$ cat src/rtl/tff_ctrl_pkg.sv
// Shared definitions for the T-FF counter controller.
//   state_e    : controller FSM states
//   tog_sel_e  : which toggle vector the controller applies this cycle
//   tog_vec    : helper that builds the per-bit toggle vector for a selection
package tff_ctrl_pkg;

  typedef enum logic [1:0] {
    IDLE  = 2'd0,
    RUN   = 2'd1,
    PAUSE = 2'd2,
    DONE  = 2'd3
  } state_e;

  typedef enum logic [1:0] {
    HOLD   = 2'd0,
    INC    = 2'd1,
    DEC    = 2'd2,
    RELOAD = 2'd3
  } tog_sel_e;

  localparam int unsigned MAX_WIDTH = 16;

  // Toggle vector for a T-FF bank currently holding q. Only the low
  // 'width' bits are meaningful; upper bits stay zero.
  function automatic logic [MAX_WIDTH-1:0] tog_vec(
    input tog_sel_e              sel,
    input logic [MAX_WIDTH-1:0]  q,
    input logic [MAX_WIDTH-1:0]  start_val,
    input int unsigned           width
  );
    logic [MAX_WIDTH-1:0] t;
    logic                 all_one;
    logic                 all_zero;
    t        = '0;
    all_one  = 1'b1;
    all_zero = 1'b1;
    unique case (sel)
      HOLD:   t = '0;
      RELOAD: t = q ^ start_val;
      INC, DEC: begin
        // Bit i toggles when every lower bit is 1 (up) or 0 (down).
        for (int unsigned i = 0; i < MAX_WIDTH; i++) begin
          if (i < width) begin
            t[i] = (sel == INC) ? all_one : all_zero;
          end
          all_one  = all_one  & q[i];
          all_zero = all_zero & ~q[i];
        end
      end
      default: t = '0;
    endcase
    for (int unsigned i = 0; i < MAX_WIDTH; i++) begin
      if (i >= width) t[i] = 1'b0;
    end
    return t;
  endfunction

endpackage

$ cat src/rtl/tff_cell.sv
// Single T flip-flop with synchronous active-high reset.
//   clk   : rising-edge clock
//   reset : synchronous clear, active high
//   t     : toggle enable
//   q     : stored bit
//   qb    : complement of q
module tff_cell (
  input  logic clk,
  input  logic reset,
  input  logic t,
  output logic q,
  output logic qb
);

  logic q_q;

  always_ff @(posedge clk) begin
    if (reset) q_q <= 1'b0;
    else       q_q <= q_q ^ t;
  end

  assign q  = q_q;
  assign qb = ~q_q;

endmodule

$ cat src/rtl/tff_counter_ctrl.sv
// Sequencing controller for a bank of WIDTH T flip-flops forming a
// programmable modulo counter. The controller never loads the count
// directly; every change is expressed as a toggle vector on the bank.
//   clk, reset : clock, synchronous active-high reset
//   start      : begin a run (IDLE/DONE) or resume (PAUSE)
//   stop       : pause from RUN, abort to IDLE from PAUSE
//   up_dn      : count direction, latched on start from IDLE/DONE
//   one_shot   : stop at terminal (1) or wrap (0), latched with up_dn
//   mod_val    : terminal/reload value, latched with up_dn
//   count      : T-FF bank outputs
//   tc         : terminal count flag (RUN and count == term_val)
//   busy       : RUN or PAUSE
//   done       : DONE
module tff_counter_ctrl
  import tff_ctrl_pkg::*;
#(
  parameter int unsigned WIDTH = 4
) (
  input  logic             clk,
  input  logic             reset,
  input  logic             start,
  input  logic             stop,
  input  logic             up_dn,
  input  logic             one_shot,
  input  logic [WIDTH-1:0] mod_val,
  output logic [WIDTH-1:0] count,
  output logic             tc,
  output logic             busy,
  output logic             done
);

  state_e             state_q, state_d;
  logic               up_q, up_d;
  logic               os_q, os_d;
  logic [WIDTH-1:0]   mod_q, mod_d;
  tog_sel_e           sel;
  logic [WIDTH-1:0]   tog;
  logic [WIDTH-1:0]   start_val;
  logic [WIDTH-1:0]   term_val;
  logic               at_term;

  logic [MAX_WIDTH-1:0] q_ext, sv_ext, tog_ext;

  always_ff @(posedge clk) begin
    if (reset) begin
      state_q <= IDLE;
      up_q    <= 1'b0;
      os_q    <= 1'b0;
      mod_q   <= '0;
    end else begin
      state_q <= state_d;
      up_q    <= up_d;
      os_q    <= os_d;
      mod_q   <= mod_d;
    end
  end

  assign term_val = up_q ? mod_q : '0;
  assign at_term  = (count == term_val);

  always_comb begin
    state_d = state_q;
    up_d    = up_q;
    os_d    = os_q;
    mod_d   = mod_q;
    sel     = HOLD;
    unique case (state_q)
      IDLE, DONE: begin
        if (start) begin
          up_d    = up_dn;
          os_d    = one_shot;
          mod_d   = mod_val;
          sel     = RELOAD;
          state_d = RUN;
        end
      end
      RUN: begin
        if (stop) begin
          state_d = PAUSE;
        end else if (at_term) begin
          if (os_q) state_d = DONE;
          else      sel     = RELOAD;
        end else begin
          sel = up_q ? INC : DEC;
        end
      end
      PAUSE: begin
        if (stop)       state_d = IDLE;
        else if (start) state_d = RUN;
      end
      default: state_d = IDLE;
    endcase
  end

  // Reload from IDLE/DONE must use the values being latched this cycle,
  // so start_val comes from the next-state latch values (equal to the
  // current ones on a RUN wrap).
  assign start_val = up_d ? '0 : mod_d;

  always_comb begin
    q_ext            = '0;
    sv_ext           = '0;
    q_ext[WIDTH-1:0]  = count;
    sv_ext[WIDTH-1:0] = start_val;
    tog_ext          = tog_vec(sel, q_ext, sv_ext, WIDTH);
    tog              = tog_ext[WIDTH-1:0];
  end

  for (genvar i = 0; i < WIDTH; i++) begin : g_bank
    tff_cell u_cell (
      .clk   (clk),
      .reset (reset),
      .t     (tog[i]),
      .q     (count[i]),
      .qb    ()
    );
  end

  assign tc   = (state_q == RUN) && at_term;
  assign busy = (state_q == RUN) || (state_q == PAUSE);
  assign done = (state_q == DONE);

endmodule

$ cat config.mk
export PLATFORM = asap7
export DESIGN_NAME = tff_counter_ctrl
export DESIGN_NICKNAME = d
export VERILOG_FILES = /design/src/rtl/tff_ctrl_pkg.sv /design/src/rtl/tff_cell.sv /design/src/rtl/tff_counter_ctrl.sv
export SDC_FILE = /design/constraint.sdc
export NUM_CORES = 1
export LEC_CHECK = 0
export ABC_CLOCK_PERIOD_IN_PS = 295
export BUFFER_PORTS_ARGS = -buffer_cell BUFx2_ASAP7_75t_R
export CAP_MARGIN = 20
export CORE_ASPECT_RATIO = 1.25
export CORE_MARGIN = 2.5
export CORE_UTILIZATION = 56
export CORNER = BC
export CTS_BUF_LIST = BUFx16f_ASAP7_75t_R
export CTS_CLUSTER_DIAMETER = 30
export DETAILED_ROUTE_END_ITERATION = 8
export PLACE_DENSITY = 0.85
export RECOVER_POWER = 50
export SLEW_MARGIN = 25
export SYNTH_ARGS = -nofsm -noshare
export SYNTH_HDL_FRONTEND = slang
export SYNTH_SLANG_ARGS = --single-unit
$ cat constraint.sdc
# times in ps, capacitances in fF
create_clock -name clk -period 295 [get_ports clk]
set_input_delay 29.5 -clock clk [delete_from_list [all_inputs] [get_ports clk]]
set_output_delay 29.5 -clock clk [all_outputs]
set_load 1 [all_outputs]
== Word level (Yosys, flattened, before mapping) ==
Index checks and enable logic that the tools add are counted.
Storage, ports and cells
  output and inout bits: 7
  input port bits: 10
  flip-flop bits (word level): 12
Cells by class
  equality and inequality tests: 9
  bitwise operators: 12
  mux-type cells: 22
  reductions and logical operators: 8
Operators with widths (count)
  $mux 2: 10
  $mux 4: 4
  $pmux 4 s3: 1
  $eq 2x2->1 const B: 4
  $ne 3x3->1 const B: 2
  $pmux 2 s3: 1
  $mux 1: 5
  $and 1x1->1: 4
  $eq 2x1->1 const B: 2
  $eq 4x4->1: 1
  $logic_not 2->1: 2
  $pmux 2 s2: 1
  $reduce_and 2->1: 2
  $reduce_or 2->1: 2
  $xor 1x1->1: 4
  $xor 4x4->4: 1
  $not 1->1: 3
  $logic_and 1x1->1: 1
  $logic_or 1x1->1: 1

== Logic depth before layout (Yosys ltp) ==
  word-level depth: 9
  mapped depth: 8

== By module ==
Synthesis repeated with hierarchy kept, for this count alone.
Unflattened totals
  cell total of the unflattened synthesis: 113
  area total of the unflattened synthesis: 13.632 um^2
By module, submodules not included
  tff_counter_ctrl: area an instance 11.008 um^2, instances 1, cells each 97, seq. area each 2.333 um^2
  tff_cell: area an instance 0.656 um^2, instances 4, cells each 4, seq. area each 0.292 um^2

== Worst setup path after synthesis ==
No wires, ideal clock.
  path type: register to register
  from: reg mod_q[3]
  to: reg g_bank[0].u_cell.q_q
  required time: 279.8 ps
  path slack: 73.8 ps
  arrival: 206.0 ps
  cell stages (with the launch flop): 8
  buffers on the path: 1
  path through: DFFHQNx1 XOR2x2 OR4x1 AO32x1 BUFx6f OAI21x1 AND5x2 OA31x2
Between the ends
  word-level cells in the longest chain between the ends: 9
  elaborated cells between the ends (all ways): 12
  classes of those cells: 4 x eq/ne; 5 x mux; 1 x bitwise; 2 x reduce/logical
RTL lines
  start: declaration: line tff_counter_ctrl.sv:35  | logic [WIDTH-1:0] mod_q, mod_d;
  start signal: assignment: line tff_counter_ctrl.sv:54  | mod_q <= mod_d;
  $mux 4 *: line tff_counter_ctrl.sv:58  | assign term_val = up_q ? mod_q : '0;
  $eq 4x4->1 *: line tff_counter_ctrl.sv:59  | assign at_term = (count == term_val);
  $mux 2 *: line tff_counter_ctrl.sv:80  | end else if (at_term) begin
  $mux 2 *: line tff_counter_ctrl.sv:78  | if (stop) begin
  $pmux 2 s2 *: line tff_counter_ctrl.sv:67  | unique case (state_q)
  $eq 2x1->1 / $eq 2x2->1 (equally long branches): line tff_ctrl_pkg.sv:37  | unique case (sel)
  $reduce_or 2->1: line tff_ctrl_pkg.sv:37
  $pmux 4 s3 *: line tff_ctrl_pkg.sv:37
  $xor 1x1->1 *: line tff_cell.sv:19  | else q_q <= q_q ^ t;
  end signal: assignment: line tff_cell.sv:19
  end: declaration: line tff_cell.sv:15  | logic q_q;
Mark *: on every way between the ends. The rest lies on a longest branch, timed or not.
A chain may end at the register's enable or synchronous reset.

== Worst setup path after layout ==
  from: reg up_q
  to: out tc
Between the ends
  word-level cells in the longest chain between the ends: 3
RTL lines
  start: declaration: line tff_counter_ctrl.sv:33  | logic up_q, up_d;
  start signal: assignment: line tff_counter_ctrl.sv:52  | up_q <= up_d;
  $mux 4: line tff_counter_ctrl.sv:58
  $eq 4x4->1: line tff_counter_ctrl.sv:59
  $logic_and 1x1->1: line tff_counter_ctrl.sv:119  | assign tc = (state_q == RUN) && at_term;
  end: declaration: line tff_counter_ctrl.sv:27  | output logic tc,
Every way passes these cells.

==> results.yml <==
floorplanning:
  dieArea_um2: 99.3
  chipWidth_um: 9.43
  ios: 17
  initial_core_util: 0.611
  num_rows: 19
  coreArea_um2: 22.4
  die_y_um: 10.5
placement:
  place_congestion: 0.491
  place_hpwl_um: 234
  numPortBuffers: 16
critical_path:
  crit_path_top_delay_cell: "DFFHQNx1"
  crit_end: "tc"
  critical_path_arrival_ps: 234
  worstPathRequired_ps: 266
  r2r-end: "g_bank[0].u_cell.q"
  worst_path_largest_cell_delay_ps: 62
  crit_fanout: 12
  start_kind: "register"
  r2r_slack_ps: 42
  critPathCaptureType: "primary output"
  reg2reg_from: "up_q"
  crit_type: "register to primary output"
  r2r_cells: 6
  crit_start: "up_q"
  path_cells: "OR3x1, AO221x1, AO32x1, INVx1, AND3x1, BUFx2"
clock_network:
  cts.path.max_buffers: 2
  clk_latency_ps: 28
  ctsResizeCount: 0
  h-tree-depth: 1
  numCtsBuffers: 3
  cts_setup_buffers: 0
  cts.clk_slew.worst_paths_ps: 7
  cts_root_buf: "BUFx16f"
  ctsHoldBuffers: 0
  cts_tree: "done"
  cts.sinks: 12
cells_and_area:
  drive_gt1_frac: 0.357
  n_antenna_cell: 0
  regArea_um2: 3.50
  final_cell_mix: "INVx1 (17), BUFx2 (16), DFFHQNx1 (12)"
  fill_cells: 122
  layout_commonest_cell: "INVx1"
  layout.nets: 137
  multi_input_area_um2: 8.40
  areaGrowthSynthToFinish_pct: 16.2
pwr:
  p_leak_nw: 9.54
  power_density_nw_per_um2: 18600
  ir_drop_v: 0.0123
detailed_routing:
  dr_wl_m3_um: 156
  firstDrtPassIters: 4
  wl_m4_um: 33
  vias: 1088
  drc: 0
  wirelength_m2_um: 92
  post_drt_via_cell_ratio: 6.63
  wirelength_um: 299
  post_drt_wl_per_cell_um: 1.82
  drt_iter0_drc: 37
  postRouteAntennaNets: 0
sta:
  setup_tns_ps: 0
  fmax_mhz: 3790
  hold_viol_final: 0
  holdWs_ps: 15.3
  drv_slew: 0
  timing.final.crit_share: 0.895
  slew_headroom: 0.743
  grt_setup_unrepaired: "false"
  setup_viol_count_final: 0
  layout_min_cycle_time_ps: 264
  worstMarginPinSlew_ps: 82.2
  finClkSkew_ps: 1.20
grt:
  grt_max_degree: 15
  grt_pass1_vias: 1023
  grt_usage: 0.0374
  grt_pass1_wl_um: 481
  grt_overflow_total: 0
min_path:
  hp-class: "primary input to register"
logic_synthesis:
  netlist_instances: 117
  synth_seq_area_share: 0.255
  async_reset_ff_frac: 0
  yosys.area.top_type_share: 0.255
  synth_cell_type_count: 29
  synth_area_leaders: "DFFHQNx1 (26%), OA211x2 (7.7%), AND3x1 (5.7%)"
  yosysWarnings: 1
  synth_largest_area_cell: "DFFHQNx1"
  synth_seq_cells: 12
  syn_area_um2: 13.7
  synth_nets: 127
  synth_ff_type: "DFFHQNx1"
  avgSynthCellArea_um2: 0.117
run:
  cap_violations: 0
outcome:
  status: "finished clean"
[stage by stage]
step	util	std cells	setup WS (ps)	cell area (µm²)	total power [mW]
2_1_floorplan	-	117	73.8	13.7	0.167
3_3_place_gp	0.665	160	47.0	14.9	0.169
3_5_place_dp	0.665	160	42.3	14.9	0.171
4_1_cts	0.711	164	32.5	16.0	0.296
5_1_grt	0.710	164	21.9	15.9	0.303
6_report	0.710	164	31.0	15.9	0.296
[flip-flops by register name, summed over array words and instances, names as in the netlist]
register and flops:
g_bank.u_cell.q 4, mod_q 4, os_q 1, state_q 2, up_q 1
[critical path: cells and delay by family, from the launching register on]
kind / cells / cell delay (ps)
AO/OA/AOI/OAI: 2 / 66
flip-flops: 1 / 62
AND/OR/NAND/NOR: 2 / 48
buffers and inverters: 2 / 28
[per-layer routing]
metal	share of wire	global-route usage
M2	0.31	0.0650
M7	0	0
M4	0.11	0.0210
M5	0.054	0.0136
M3	0.52	0.0810
M6	0	0
[synthesized netlist by cell type (all sizes together) (2+ instances only)]
master	number
OR4	5
OA21	4
BUF	11
AOI211	2
OA211	9
OAI21	2
AND3	9
XOR2	3
DFFHQN	12
OR3	6
AND2	4
NOR2	2
AOI21	4
AO21	6
INV	17
NAND2	9
NOR3	2
OR2	3
[logic make-up (layout without fill, tap and decap cells)]
family,Yosys count,after routing,share of synthesized area
AND/OR/NAND/NOR,43,43,0.308
flip-flops,12,12,0.255
AO/OA/AOI/OAI,30,30,0.256
buffers and inverters,28,37,0.133
XOR/XNOR,4,4,0.0478
[worst min path at each step]
stage / to / cells after the start / from
after detailed placement: g_bank[2].u_cell.q / 2 / reset
after global placement: g_bank[2].u_cell.q / 2 / reset
after global routing: g_bank[2].u_cell.q / 2 / reset
after floorplan: g_bank[2].u_cell.q / 1 / reset
final: g_bank[2].u_cell.q / 2 / reset
after CTS: g_bank[2].u_cell.q / 2 / reset
[layout make-up]
| class | instances | share of cell area |
|---|---|---|
| Clock buffer | 3 | 0.0604 |
| Clock inverter | 1 | 0.00366 |
| Inverter | 17 | 0.0467 |
| Multi-Input combinational cell | 77 | 0.527 |
| Sequential cell | 12 | 0.220 |
| Tap cell | 38 | 0.0695 |
| Timing Repair Buffer | 16 | 0.0732 |
[where the power goes]
part	internal, mW	leakage [nW]	switching [mW]
Clock	0.0936	1.01	0.0321
Combinational	0.0414	6.59	0.0426
Sequential	0.0728	1.94	0.0135
Note: power is estimated with default switching activity, not from simulation.
